$ cat config.mk
export PLATFORM = ihp-sg13g2
export DESIGN_NAME = config_spi_deser_flat
export DESIGN_NICKNAME = d
export VERILOG_FILES = /design/src/rtl/config_spi_deser_if.sv /design/src/rtl/config_spi_deser.sv /design/src/flat_wrapper.sv
export SDC_FILE = /design/constraint.sdc
export NUM_CORES = 1
export LEC_CHECK = 0
export BUFFER_PORTS_ARGS = -buffer_cell sg13g2_buf_2
export CAP_MARGIN = 5
export CORE_MARGIN = 20
export CORE_UTILIZATION = 46
export DETAILED_ROUTE_END_ITERATION = 16
export HOLD_SLACK_MARGIN = 0.02
export PLACE_DENSITY = 0.7
export SLEW_MARGIN = 15
export SYNTH_ARGS = -nofsm -noshare
export SYNTH_HDL_FRONTEND = slang
export SYNTH_SLANG_ARGS = --single-unit
$ cat constraint.sdc
create_clock -name clk -period 0.9 [get_ports clk]
set_input_delay 0.225 -clock clk [delete_from_list [all_inputs] [get_ports clk]]
set_output_delay 0.225 -clock clk [all_outputs]
set_load 0.005 [all_outputs]
$ cat src/rtl/config_spi_deser_if.sv
// Output handshake bundle between the SPI deserializer and the config register.
// The master drives the assembled frame and its valid flag; the slave returns ready.
interface config_spi_deser_if #(
  parameter int MSG_W = 13
);
  logic [MSG_W-1:0] send_msg;
  logic             send_val;
  logic             send_rdy;

  modport master (
    output send_msg,
    output send_val,
    input  send_rdy
  );

  modport slave (
    input  send_msg,
    input  send_val,
    output send_rdy
  );
endinterface

$ cat src/rtl/config_spi_deser.sv
// Config SPI deserializer: synchronizes a 3-wire serial link (cs_n, sclk, mosi),
// assembles MSB-first frames {addr, wr_en, payload} and presents them over a
// val/rdy handshake with sticky overflow and short-frame error flags.
module config_spi_deser #(
  parameter int addr_size    = 4,
  parameter int payload_size = 8
) (
  input  logic                clk,
  input  logic                reset,
  input  logic                cs_n,
  input  logic                sclk,
  input  logic                mosi,
  input  logic                err_clear,
  output logic                ovf_err,
  output logic                short_err,
  config_spi_deser_if.master  bus
);

  localparam int MSG_W = addr_size + payload_size + 1;
  localparam int CNT_W = $clog2(MSG_W + 1);
  localparam logic [CNT_W-1:0] LAST_CNT = CNT_W'(MSG_W - 1);
  localparam logic [CNT_W-1:0] FULL_CNT = CNT_W'(MSG_W);

  typedef enum logic [1:0] {
    ST_IDLE  = 2'd0,
    ST_SHIFT = 2'd1,
    ST_DRAIN = 2'd2
  } state_t;

  // Two-flop synchronizers plus one delay stage on sclk for edge detection
  logic cs_meta_r, cs_sync_r;
  logic sclk_meta_r, sclk_sync_r, sclk_dly_r;
  logic mosi_meta_r, mosi_sync_r;
  logic rise_s;

  state_t           state_r, state_nxt_s;
  logic [CNT_W-1:0] count_r, count_nxt_s;
  logic [MSG_W-1:0] shreg_r, shreg_nxt_s;
  logic [MSG_W-1:0] frame_s;
  logic [MSG_W-1:0] send_msg_r, msg_nxt_s;
  logic             send_val_r, val_nxt_s;
  logic             ovf_err_r, ovf_nxt_s, ovf_set_s;
  logic             short_err_r, short_nxt_s, short_set_s;

  // Bring the asynchronous serial pins into the clk domain
  always_ff @(posedge clk) begin
    if (reset) begin
      cs_meta_r   <= 1'b1;
      cs_sync_r   <= 1'b1;
      sclk_meta_r <= 1'b0;
      sclk_sync_r <= 1'b0;
      sclk_dly_r  <= 1'b0;
      mosi_meta_r <= 1'b0;
      mosi_sync_r <= 1'b0;
    end else begin
      cs_meta_r   <= cs_n;
      cs_sync_r   <= cs_meta_r;
      sclk_meta_r <= sclk;
      sclk_sync_r <= sclk_meta_r;
      sclk_dly_r  <= sclk_sync_r;
      mosi_meta_r <= mosi;
      mosi_sync_r <= mosi_meta_r;
    end
  end

  assign rise_s  = sclk_sync_r & ~sclk_dly_r;
  assign frame_s = {shreg_r[MSG_W-2:0], mosi_sync_r};

  // Frame FSM next-state, shift/count update, load/drop decision and error sets
  always_comb begin
    state_nxt_s = state_r;
    count_nxt_s = count_r;
    shreg_nxt_s = shreg_r;
    msg_nxt_s   = send_msg_r;
    // An accepted frame leaves send_val low unless a new frame reloads it below
    val_nxt_s   = send_val_r & ~bus.send_rdy;
    ovf_set_s   = 1'b0;
    short_set_s = 1'b0;
    case (state_r)
      ST_IDLE: begin
        if (!cs_sync_r) begin
          state_nxt_s = ST_SHIFT;
          count_nxt_s = '0;
          shreg_nxt_s = '0;
        end else begin
          state_nxt_s = ST_IDLE;
        end
      end
      ST_SHIFT: begin
        if (cs_sync_r) begin
          // Chip select released before a full frame: discard it
          short_set_s = 1'b1;
          state_nxt_s = ST_IDLE;
          count_nxt_s = '0;
          shreg_nxt_s = '0;
        end else if (rise_s) begin
          shreg_nxt_s = frame_s;
          if (count_r == LAST_CNT) begin
            count_nxt_s = FULL_CNT;
            state_nxt_s = ST_DRAIN;
            if (!send_val_r || bus.send_rdy) begin
              msg_nxt_s = frame_s;
              val_nxt_s = 1'b1;
            end else begin
              ovf_set_s = 1'b1;
            end
          end else begin
            count_nxt_s = count_r + CNT_W'(1);
          end
        end else begin
          state_nxt_s = ST_SHIFT;
        end
      end
      ST_DRAIN: begin
        // Surplus bits after a complete frame are silently ignored
        if (cs_sync_r) begin
          state_nxt_s = ST_IDLE;
          count_nxt_s = '0;
        end else begin
          state_nxt_s = ST_DRAIN;
        end
      end
      default: begin
        state_nxt_s = ST_IDLE;
        count_nxt_s = '0;
        shreg_nxt_s = '0;
      end
    endcase
    // A new error in the same cycle as err_clear takes priority
    ovf_nxt_s   = ovf_set_s   | (ovf_err_r   & ~err_clear);
    short_nxt_s = short_set_s | (short_err_r & ~err_clear);
  end

  // State, datapath and output registers
  always_ff @(posedge clk) begin
    if (reset) begin
      state_r     <= ST_IDLE;
      count_r     <= '0;
      shreg_r     <= '0;
      send_msg_r  <= '0;
      send_val_r  <= 1'b0;
      ovf_err_r   <= 1'b0;
      short_err_r <= 1'b0;
    end else begin
      state_r     <= state_nxt_s;
      count_r     <= count_nxt_s;
      shreg_r     <= shreg_nxt_s;
      send_msg_r  <= msg_nxt_s;
      send_val_r  <= val_nxt_s;
      ovf_err_r   <= ovf_nxt_s;
      short_err_r <= short_nxt_s;
    end
  end

  assign bus.send_msg = send_msg_r;
  assign bus.send_val = send_val_r;
  assign ovf_err      = ovf_err_r;
  assign short_err    = short_err_r;

endmodule

$ cat src/flat_wrapper.sv
// flat-port wrapper written by rule: the top's interface ports become plain ports
module config_spi_deser_flat 
#(
  parameter int addr_size    = 4,
  parameter int payload_size = 8
)
  (clk, reset, cs_n, sclk, mosi, err_clear, ovf_err, short_err, bus_send_msg, bus_send_val, bus_send_rdy);
  config_spi_deser_if #(.MSG_W((13))) bus_i ();
  input  logic clk;
  input  logic reset;
  input  logic cs_n;
  input  logic sclk;
  input  logic mosi;
  input  logic err_clear;
  output logic ovf_err;
  output logic short_err;
  output wire logic [$bits(bus_i.send_msg)-1:0] bus_send_msg;
  output wire logic [$bits(bus_i.send_val)-1:0] bus_send_val;
  input wire logic [$bits(bus_i.send_rdy)-1:0] bus_send_rdy;
  assign bus_send_msg = bus_i.send_msg;
  assign bus_send_val = bus_i.send_val;
  assign bus_i.send_rdy = bus_send_rdy;
  config_spi_deser #(.addr_size(addr_size), .payload_size(payload_size)) u_core (.clk(clk), .reset(reset), .cs_n(cs_n), .sclk(sclk), .mosi(mosi), .err_clear(err_clear), .ovf_err(ovf_err), .short_err(short_err), .bus(bus_i));
endmodule
# Word level (Yosys, flattened, before mapping)
# Index checks and enable logic that the tools add are counted.
# W data, S select, Z words.
op_classes:
  n_addsub: 1
  n_eq_ne: 7
  n_mux: 28
  bitwise_logic: 11
  reduce_logical: 6
op_table:
  columns: ["operator", "n"]
  rows:
  - ["$mux W12", 3]
  - ["$pmux W12 S3", 1]
  - ["$mux W4", 5]
  - ["$mux W1", 13]
  - ["$pmux W4 S3", 1]
  - ["$mux W2", 4]
  - ["$pmux W2 S3", 1]
  - ["$reduce_and A3 Y1", 2]
  - ["$not A1 Y1", 5]
  - ["$reduce_and A5 Y1", 1]
  - ["$add A4 B1 Y4 const B", 1]
  - ["$and A1 B1 Y1", 4]
  - ["$eq A4 B4 Y1 const B", 1]
  - ["$ne A4 B3 Y1 const B", 1]
  - ["$ne A3 B1 Y1 const B", 1]
  - ["$eq A2 B1 Y1 const B", 1]
  - ["$eq A2 B2 Y1 const B", 1]
  - ["$logic_not A2 Y1", 1]
  - ["$ne A2 B1 Y1 const B", 1]
  - ["$ne A2 B2 Y1 const B", 1]
  - ["$or A1 B1 Y1", 2]
  - ["$logic_not A1 Y1", 1]
  - ["$logic_or A1 B1 Y1", 1]
word_totals:
  register_bits: 41
  in_bits: 7
  out_inout_bits: 16
  wordCells: 67

# Longest topological paths before layout
# Gate-level depths: netlist (run 1).
depth:
  depth_word: 8
  mapped_depth: 6
  ltp_nobuf: 4

# Worst setup path before layout (run 1)
# OpenSTA, ideal clock, no wires.
synth_timing:
  kind: "register -> register"
  startpoint: "register u_core.sclk_dly_r"
  endpoint: "register u_core.send_msg_r[0], in the netlist u_core.bus.send_msg[0]"
  arrival_ns: 0.870
  required_time_ns: 0.782
  path_slack_ns: -0.088
  path_stages_with_launch: 7
  path_buffers: 2
  period_less_slack_ns: 0.988
  path_cell_list: "dfrbpq_1 > nand2b_2 > nor4_2 > nand3_1 > buf_4 > buf_16 > mux2_1"
synth_via:
  elab_chain_len: 3
synth_rtl:
  columns: ["item", "line", "rtl"]
  rows:
  - ["start: declaration", "config_spi_deser.sv:32", "logic sclk_meta_r, sclk_sync_r, sclk_dly_r;"]
  - ["start signal: assignment", "config_spi_deser.sv:60", "sclk_dly_r <= sclk_sync_r;"]
  - ["$not A1 Y1", "config_spi_deser.sv:66", "assign rise_s = sclk_sync_r & ~sclk_dly_r;"]
  - ["$and A1 B1 Y1", "config_spi_deser.sv:66", null]
  - ["$reduce_and A5 Y1 (no line)", null, null]
  - ["end signal: assignment", "config_spi_deser.sv:148", "send_msg_r <= msg_nxt_s;"]
  - ["end: declaration", "config_spi_deser.sv:40", "logic [MSG_W-1:0] send_msg_r, msg_nxt_s;"]
# No other way between the ends.
# A chain may end at the register's enable or synchronous reset.

# Worst setup path in the final report (run 1)
layout_timing:
  startpoint: "register u_core.sclk_dly_r"
  endpoint: "register u_core.send_msg_r[4], in the netlist u_core.bus.send_msg[4]"
# The elaborated chain is that of the path after synthesis.

==> flow_metrics.py, run 1 <==
metrics = {
    "run_status": {
        "status": "finished with violations",
        "violations": "setup timing",
    },
    "worst_setup_path": {
        "reg2reg_depth": 6,
        "crit_required_ns": 1.01,
        "cp-end-kind": "flop",
        "rr_startpoint": "u_core.sclk_dly_r",
        "rrSetupSlack_ns": -0.09,
        "arrival_ns": 1.10,
        "crit_fanout": 5,
        "crit_type": "reg2reg",
        "cp-start-kind": "flop",
        "r2r-end": "u_core.bus.send_msg[4]",
    },
    "grt": {
        "grt_pass1_vias": 1433,
        "antenna_found_initial": 0,
        "grt.metal2_usage_pct": 11.60,
        "use_metal4_pct": 0,
        "grt_pass1_wl_um": 8222,
        "grt_use_metal3_pct": 7.579,
        "grt.busiest_layer": "Metal2",
        "grt_max_degree": 9,
        "grt_overflow_total": 0,
        "track_usage_pct": 4.670,
    },
    "die": {
        "die_h_um": 127.0,
        "num_io_pins": 23,
        "placementRows": 22,
        "die_w_um": 127.0,
        "initial_core_util_pct": 48.41,
        "core_sq_um": 7185,
        "taps": 0,
        "die_area_sq_um": 16120,
    },
    "synthesis": {
        "synth_common_cells": "dfrbpq_1 (41), nor2b_1 (31), mux2_1 (22)",
        "synth-main-ff-cell": "dfrbpq_1",
        "synth_seq_area_share_pct": 57.75,
        "synth_cell_types": 27,
        "syn-cell-area_sq_um": 3478,
        "synth_area_leaders": "dfrbpq_1 (58%), mux2_1 (11%), nor2b_1 (8.1%)",
        "synthMostInstantiatedCell": "dfrbpq_1",
        "avgSynthCellArea_sq_um": 19.99,
        "yosys_warnings": 1,
        "yosysTopAreaCellShare_pct": 57.75,
        "ys_ff_latch": 41,
        "yosys.area.top_type": "dfrbpq_1",
        "netlist_instances": 174,
    },
    "sta": {
        "holdWs_ns": 0.1462,
        "period_minus_slack_ns": 0.9910,
        "max_freq_mhz": 1009,
        "worstMarginPinSlew_ns": 0.1692,
        "fin_skew_ns": 0.004861,
        "hold_viol": 0,
        "fin_crit_sh_pct": 110.1,
        "slew_viol_final": 0,
        "rsz0062_at_grt": "true",
        "slew-limit-headroom_pct": 93.25,
        "drv_fanout": 0,
        "setup_ws_ns": -0.09098,
        "fin_setup_tns_ns": -1.798,
        "final-setup-viol-count": 26,
    },
    "drt": {
        "drc": 0,
        "vias": 1317,
        "wl_um": 5029,
        "ant_nets": 0,
        "drt_iter0_drc": 30,
        "detail_route.first_pass.iterations": 4,
        "avgRoutedWirePerCell_um": 17.90,
        "vias_per_cell": 4.687,
    },
    "placed_design": {
        "dpl.hpwl_um": 3669,
        "portBuffers": 22,
        "globalplace.congestion": 0.4827,
        "dp_cells": 261,
        "dpl_worst_slack_ns": -0.1192,
        "placed_cell_area_sq_um": 4171,
    },
    "job": {
        "drv_cap": 0,
    },
    "pwr": {
        "peakVddDrop_mv": 5.961,
        "p_leak_nw": 195.7,
        "cellPowerDensity_nw_per_um2": 764.6,
        "power.total_mw": 3.404,
        "p_int_mw": 2.908,
        "seq_power_share_pct": 72.6,
        "p_sw_mw": 0.4962,
        "swShare_pct": 14.57,
        "clkPwrFrac_pct": 24.2,
        "combPwrFrac_pct": 3.3,
    },
    "layout": {
        "final_cell_count_no_fill": 281,
        "drive_gt1_share_pct": 21.35,
        "area_growth_pct": 28.01,
        "antennaDiodeCount": 0,
        "num-nets-final": 283,
        "final_core_util_pct": 61.97,
        "design_area_sq_um": 4453,
    },
    "clock_tree": {
        "cts_buffer_depth": 2,
        "cts_sinks": 41,
        "clock_latency_ns": 0.23,
        "cts_made_buffers": 9,
        "htree_levels": 3,
        "cts-root-buf": "buf_4",
        "cts_tree": "built",
        "clk_pin_slew_ns": 0.05,
    },
    "hold_path": {
        "hold_class": "in2reg",
        "hold_path_depth": 2,
        "worst_hold_path.endpoint": "u_core.sclk_meta_r",
        "min_from": "sclk",
    },
}
## worst max path at each step
stage / cells after the start / endpoint / start / slack (ns)
5_1_grt: 6 / u_core.bus.send_msg[11] / u_core.sclk_dly_r / -0.15
4_1_cts: 6 / u_core.bus.send_msg[7] / u_core.count_r[3] / -0.07
3_5_place_dp: 5 / u_core.bus.send_msg[4] / u_core.count_r[2] / -0.12
2_1_floorplan: 6 / u_core.bus.send_msg[0] / u_core.sclk_dly_r / -0.06
6_report: 6 / u_core.bus.send_msg[4] / u_core.sclk_dly_r / -0.09
3_3_place_gp: 5 / u_core.bus.send_msg[8] / u_core.count_r[2] / -0.10
## registers in the layout, summed over array words and instances (netlist names)
register and count:
u_core.mosi_sync_r 1, u_core.mosi_meta_r 1, u_core.sclk_meta_r 1, u_core.sclk_sync_r 1, u_core.state_r 2, u_core.bus.send_msg 13
u_core.ovf_err 1, u_core.short_err 1, u_core.bus.send_val 1, u_core.cs_meta_r 1, u_core.shreg_r 12, u_core.cs_sync_r 1
u_core.count_r 4, u_core.sclk_dly_r 1
## final cells by class
type / count / area, sq um
clock buffers: 9 / 130.6
multi-input cells: 115 / 1326
inverters: 8 / 43.55
repair buffers: 60 / 600.6
clock inverters: 7 / 38.10
flip-flops and latches: 41 / 2016
fillers: 368 / 2732
tie cells: 41 / 297.6
## logic make-up after synthesis
kind of cell	count (synthesis)	synth area share [%]
simple gates	77	20.71
flops	41	57.75
mux	25	13.20
buf+inv	17	4.539
compound gates	13	3.595
other cells	1	0.2087
## critical path: stages, from the launching register on
cell and delay [ns]:
dfrbpq_1 0.17, nand2b_2 0.10, nor4_2 0.15, nand3_1 0.13
buf_4 0.11, buf_8 0.08, mux2_2 0.14
## power groups by stage
stage / Sequential, mW / Combinational (mW) / Clock (mW)
floorplan: 2.50 / 0.0706 / 0
global placement: 2.50 / 0.0975 / 0
detailed placement: 2.50 / 0.0982 / 0
CTS: 2.47 / 0.107 / 0.856
global route: 2.47 / 0.126 / 0.924
finish: 2.47 / 0.112 / 0.822
## cell usage in the layout, fill, tap and decap left out, drive strengths merged
cell type	Yosys	routed
and2	14	14
nor4	1	1
a21oi	5	5
dfrbpq	41	41
inv	8	15
nor3	3	3
nand2b	5	5
nand4	1	1
or4	1	1
or2	3	3
nand3	1	1
nor2	8	8
nand3b	1	1
nor2b	31	31
and3	2	2
tiehi	1	41
o21ai	4	4
buf	9	69
nand2	6	6
a22oi	4	4
mux2	25	25
## per-layer routing
metal   routed length (um)  part of all wire, %
Metal5                   0                    0
Metal2                2763                   55
Metal3                2232                   44
Metal4                  33                 0.66
## what timing repair did
action                                  4_1_cts  5_1_grt
hold buffers                                  0        0
gates resized for setup                       7        8
pin swaps                                     2        6
gates cloned                                  0        0
setup buffers                                 2        2
endpoints found under the setup margin       30       32
No activity file was read; power rests on OpenSTA's default activity.
==> run 2, diff against run 1 <==
- BUFFER_PORTS_ARGS: -buffer_cell sg13g2_buf_2 -> not set
- DONT_BUFFER_PORTS: not set -> 1
- PLACE_DENSITY: 0.7 -> 0.66
==> flow_metrics.py, run 2 (synthesis results as in run 1) <==
metrics = {
    "run_status": {
        "status": "finished with violations",
        "violations": "setup timing",
    },
    "placed_design": {
        "placed_cell_area_sq_um": 3926,
        "portBuffers": 0,
        "dpl_worst_slack_ns": -0.08073,
        "globalplace.congestion": 0.4762,
        "dpl.hpwl_um": 3841,
    },
    "die": {
        "initial_core_util_pct": 48.41,
        "die_w_um": 127.0,
        "num_io_pins": 23,
        "die_area_sq_um": 16120,
        "taps": 0,
        "placementRows": 22,
        "die_h_um": 127.0,
        "core_sq_um": 7185,
    },
    "sta": {
        "fin_setup_tns_ns": -1.913,
        "holdWs_ns": 0.05253,
        "max_freq_mhz": 1004,
        "period_minus_slack_ns": 0.9961,
        "hold_viol": 0,
        "setup_ws_ns": -0.09609,
        "rsz0062_at_grt": "true",
        "fin_crit_sh_pct": 110.7,
        "fin_skew_ns": 0.004513,
        "slew-limit-headroom_pct": 93.41,
        "drv_fanout": 0,
        "final-setup-viol-count": 32,
        "worstMarginPinSlew_ns": 0.1652,
        "slew_viol_final": 0,
    },
    "layout": {
        "num-nets-final": 255,
        "drive_gt1_share_pct": 16.21,
        "area_growth_pct": 21.18,
        "final_cell_mix": "tiehi (41), dfrbpq_1 (37), nor2b_1 (31)",
        "antennaDiodeCount": 0,
        "layout_commonest_cell": "tiehi",
        "largest_reg_flops": 13,
        "design_area_sq_um": 4215,
    },
    "pwr": {
        "clkPwrFrac_pct": 23.8,
        "p_int_mw": 2.899,
        "p_leak_nw": 205.5,
        "combPwrFrac_pct": 2.7,
        "peakVddDrop_mv": 6.513,
        "p_sw_mw": 0.4590,
        "cellPowerDensity_nw_per_um2": 796.9,
        "swShare_pct": 13.67,
        "seq_power_share_pct": 73.6,
    },
    "drt": {
        "drc": 0,
        "wl_metal2_um": 3047,
        "avgRoutedWirePerCell_um": 20.83,
        "vias_per_cell": 4.996,
        "drt_iter0_drc": 86,
        "ant_nets": 0,
        "vias": 1264,
        "wl_um": 5269,
        "route.metal3.wl_um": 2080,
        "wl_metal4_um": 141,
        "detail_route.first_pass.iterations": 4,
    },
    "worst_setup_path": {
        "cp-start-kind": "flop",
        "reg2reg_depth": 6,
        "cp-end-kind": "flop",
        "crit_type": "reg2reg",
        "crit_fanout": 5,
        "slowest_stage": "dfrbpq_1",
        "critical-path-max-stage-delay_ns": 0.18,
        "startpoint": "u_core.sclk_dly_r",
        "r2r-end": "u_core.bus.send_msg[4]",
        "rrSetupSlack_ns": -0.1,
        "crit_required_ns": 1.01,
        "path_delay_family": "simple AND/OR/NAND/NOR gates",
        "arrival_ns": 1.10,
        "rr_startpoint": "u_core.sclk_dly_r",
        "crit_chain": "nand2b_2 > nor4_2 > nand3_1 > buf_4 > buf_1 > mux2_2",
        "cp.buffers_inverters": 2,
    },
    "hold_path": {
        "hold_class": "in2reg",
        "hold_path_depth": 1,
        "worst_hold_path.endpoint": "u_core.ovf_err",
        "min_from": "reset",
    },
    "clock_tree": {
        "clk_pin_slew_ns": 0.04,
        "cts_tree": "built",
        "cts_buffer_depth": 2,
        "cts_sinks": 41,
        "hold_buffers": 0,
        "cts-root-buf": "buf_4",
        "cts_made_buffers": 9,
        "clock_latency_ns": 0.22,
        "htree_levels": 3,
    },
    "grt": {
        "grt_pass1_vias": 1368,
        "antenna_found_initial": 0,
        "grt_overflow_total": 0,
        "track_usage_pct": 4.778,
        "grt_max_degree": 39,
        "grt_pass1_wl_um": 8452,
    },
    "job": {
        "drv_cap": 0,
    },
}
==> run 2: what timing repair did <==
item | CTS | global route
pin swaps | 4 | 6
gates resized for setup | 10 | 5
hold endpoints to repair | 0 | 0
endpoints found under the setup margin | 30 | 31
setup buffers | 5 | 2
==> run 2: cell type report <==
| class | instances | area [sq um] |
|---|---|---|
| Clock buffer | 9 | 130.6 |
| Inverter | 8 | 43.55 |
| Fill cell | 388 | 2970 |
| Multi-Input combinational cell | 115 | 1323 |
| Timing Repair Buffer | 32 | 366.5 |
| Clock inverter | 7 | 38.10 |
| Sequential cell | 41 | 2016 |
| Tie cell | 41 | 297.6 |
==> run 2: worst register-to-register path, delay by kind of cell (launching register included) <==
| kind | cells | stage delay, ns |
|---|---|---|
| AND/OR/NAND/NOR | 3 | 0.36 |
| flip-flops | 1 | 0.18 |
| multiplexers | 1 | 0.14 |
| buffers and inverters | 2 | 0.20 |
==> run 2: through the flow <==
stage / util [%] / std cells / total power, mW
floorplan: - / 214 / 2.571
global placement: 54.65 / 230 / 2.571
detailed placement: 54.65 / 230 / 2.572
CTS: 58.16 / 251 / 3.396
global route: 58.66 / 253 / 3.479
finish: 58.66 / 253 / 3.359
==> run 2: metal layers <==
metal | global-route usage, % | up-vias | share of wire, %
Metal5 | 0 | - | 0
Metal4 | 0.08899 | 0 | 2.7
Metal3 | 6.732 | 25 | 39
Metal2 | 13.14 | 525 | 58
Metal1 | - | 714 | -
==> run 2: power groups by stage <==
stage | Sequential, mW | Combinational, mW | Clock, mW
detailed placement | 2.50 | 0.0715 | 0
CTS | 2.47 | 0.0839 | 0.843
finish | 2.47 | 0.0892 | 0.798
global placement | 2.50 | 0.0704 | 0
floorplan | 2.50 | 0.0706 | 0
global route | 2.47 | 0.0981 | 0.913
==> run 2: worst max-delay path by stage <==
stage	endpoint	slack, ns	depth (start not counted)
after floorplan	u_core.bus.send_msg[0]	-0.06	6
after global placement	u_core.bus.send_msg[6]	-0.06	6
after detailed placement	u_core.bus.send_msg[11]	-0.08	6
after CTS	u_core.bus.send_msg[6]	-0.08	6
after global routing	u_core.bus.send_msg[9]	-0.19	6
final	u_core.bus.send_msg[4]	-0.1	6
==> run 3, diff against run 2 <==
- SKIP_LAST_GASP: not set -> 1
==> flow_metrics.py, run 3 (synthesis results as in run 1) <==
metrics = {
    "hold_path": {
        "hold_class": "in2reg",
    },
    "layout": {
        "final_cell_mix": "tiehi (41), dfrbpq_1 (37), nor2b_1 (31)",
        "seqCellArea_sq_um": 2016,
        "area_growth_pct": 21.13,
        "final_core_util_pct": 58.64,
        "largest_reg_flops": 13,
        "layout_commonest_cell": "tiehi",
        "multi_input_area_sq_um": 1323,
        "antennaDiodeCount": 0,
        "fillers": 388,
        "drive_gt1_share_pct": 15.81,
        "num-nets-final": 255,
    },
    "die": {
        "taps": 0,
        "die_h_um": 127.0,
        "num_io_pins": 23,
        "die_area_sq_um": 16120,
        "initial_core_util_pct": 48.41,
        "core_sq_um": 7185,
        "die_w_um": 127.0,
        "placementRows": 22,
    },
    "job": {
        "drv_cap": 0,
    },
    "worst_setup_path": {
        "crit_required_ns": 1.01,
        "startpoint": "u_core.sclk_dly_r",
        "rrSetupSlack_ns": -0.1,
        "critical-path-max-stage-delay_ns": 0.18,
        "crit_chain": "nand2b_2 > nor4_2 > nand3_1 > buf_4 > buf_1 > mux2_2",
        "crit_fanout": 5,
        "cp.depth": 6,
        "arrival_ns": 1.10,
        "cp.buffers_inverters": 2,
        "cp-end-kind": "flop",
        "rr_startpoint": "u_core.sclk_dly_r",
        "reg2reg_depth": 6,
        "r2r-end": "u_core.bus.send_msg[4]",
        "slowest_stage": "dfrbpq_1",
        "crit_type": "reg2reg",
        "path_delay_family": "simple AND/OR/NAND/NOR gates",
        "cp-start-kind": "flop",
        "critPathCapture": "u_core.bus.send_msg[4]",
    },
    "sta": {
        "setup_ws_ns": -0.09570,
        "rsz0062_at_grt": "true",
        "drv_fanout": 0,
        "hold_viol": 0,
        "final-setup-viol-count": 32,
        "fin_skew_ns": 0.004513,
        "max_freq_mhz": 1004,
        "period_minus_slack_ns": 0.9957,
        "slew-limit-headroom_pct": 93.41,
        "slew_viol_final": 0,
        "fin_crit_sh_pct": 110.6,
        "worstMarginPinSlew_ns": 0.1652,
    },
    "clock_tree": {
        "clock_latency_ns": 0.22,
        "cts_sinks": 41,
        "cts_buffer_depth": 2,
        "clk_pin_slew_ns": 0.04,
        "cts_made_buffers": 9,
        "cts-root-buf": "buf_4",
        "cts_tree": "built",
        "htree_levels": 3,
    },
    "grt": {
        "grt_pass1_wl_um": 8452,
        "grt_max_degree": 39,
        "grt_pass1_vias": 1368,
        "antenna_found_initial": 0,
        "grt_overflow_total": 0,
        "track_usage_pct": 4.778,
    },
    "pwr": {
        "p_leak_nw": 205.4,
        "cellPowerDensity_nw_per_um2": 797.2,
        "power.total_mw": 3.359,
        "peakVddDrop_mv": 6.513,
    },
    "placed_design": {
        "dpl.hpwl_um": 3841,
        "globalplace.congestion": 0.4762,
        "portBuffers": 0,
    },
    "drt": {
        "drt_iter0_drc": 86,
        "vias_per_cell": 5.000,
        "detail_route.first_pass.iterations": 4,
        "vias": 1265,
        "avgRoutedWirePerCell_um": 20.83,
        "drc": 0,
        "wl_um": 5270,
        "ant_nets": 0,
    },
    "run_status": {
        "status": "finished with violations",
        "violations": "setup timing",
    },
}
==> run 3: final cells by class <==
class,count,share of cell area [%]
timing repair buffer,32,8.656
clock inverter,7,0.9044
sequential,41,47.85
inverter,8,1.034
tie,41,7.063
multi-input combinational,115,31.40
clock buffer,9,3.101
==> run 3: through the flow <==
| stage | setup WS, ns | hold slack, ns | std cells | instance area (sq um) | TNS (ns) |
|---|---|---|---|---|---|
| floorplan | -0.05857 | 0.2464 | 214 | 3785 | -0.5859 |
| global placement | -0.05512 | 0.2517 | 230 | 3926 | -0.9054 |
| detailed placement | -0.08073 | 0.2518 | 230 | 3926 | -1.463 |
| CTS | -0.08039 | 0.05806 | 251 | 4179 | -1.503 |
| global route | -0.1855 | 0.05052 | 253 | 4213 | -4.004 |
| finish | -0.09570 | 0.05253 | 253 | 4213 | -1.909 |
==> run 3: how the worst min path moves through the flow <==
stage / depth (start not counted) / end / slack (ns) / from
after global routing: 1 / u_core.ovf_err / 0.05 / reset
after global placement: 1 / u_core.mosi_sync_r / 0.25 / u_core.mosi_meta_r
after floorplan: 1 / u_core.mosi_sync_r / 0.25 / u_core.mosi_meta_r
final: 1 / u_core.ovf_err / 0.05 / reset
after CTS: 1 / u_core.sclk_dly_r / 0.06 / reset
after detailed placement: 1 / u_core.mosi_sync_r / 0.25 / u_core.mosi_meta_r
==> run 3: metal layers <==
layer	GRT usage (%)	wire (um)	share of wire, %
Metal2	13.14	3045	58
Metal3	6.732	2080	39
Metal4	0.08899	144	2.7
Metal5	0	0	0
==> run 3: power breakdown <==
group	internal, mW	total, mW	switching, mW
registers	2.47	2.47	0.00414
logic	0.0422	0.0891	0.0469
clock network	0.390	0.798	0.408
==> run 3: worst register-to-register path: stages, from the launching register on <==
cell and delay, ns:
dfrbpq_1 0.18, nand2b_2 0.11, nor4_2 0.14, nand3_1 0.11, buf_4 0.12, buf_1 0.08
mux2_2 0.14
==> run 3: timing repair <==
action                                  4_1_cts  5_1_grt
setup buffers                                 5        2
pin swaps                                     4        6
endpoints found under the setup margin       30       31
hold buffers                                  0        0
resized for setup                            10        4
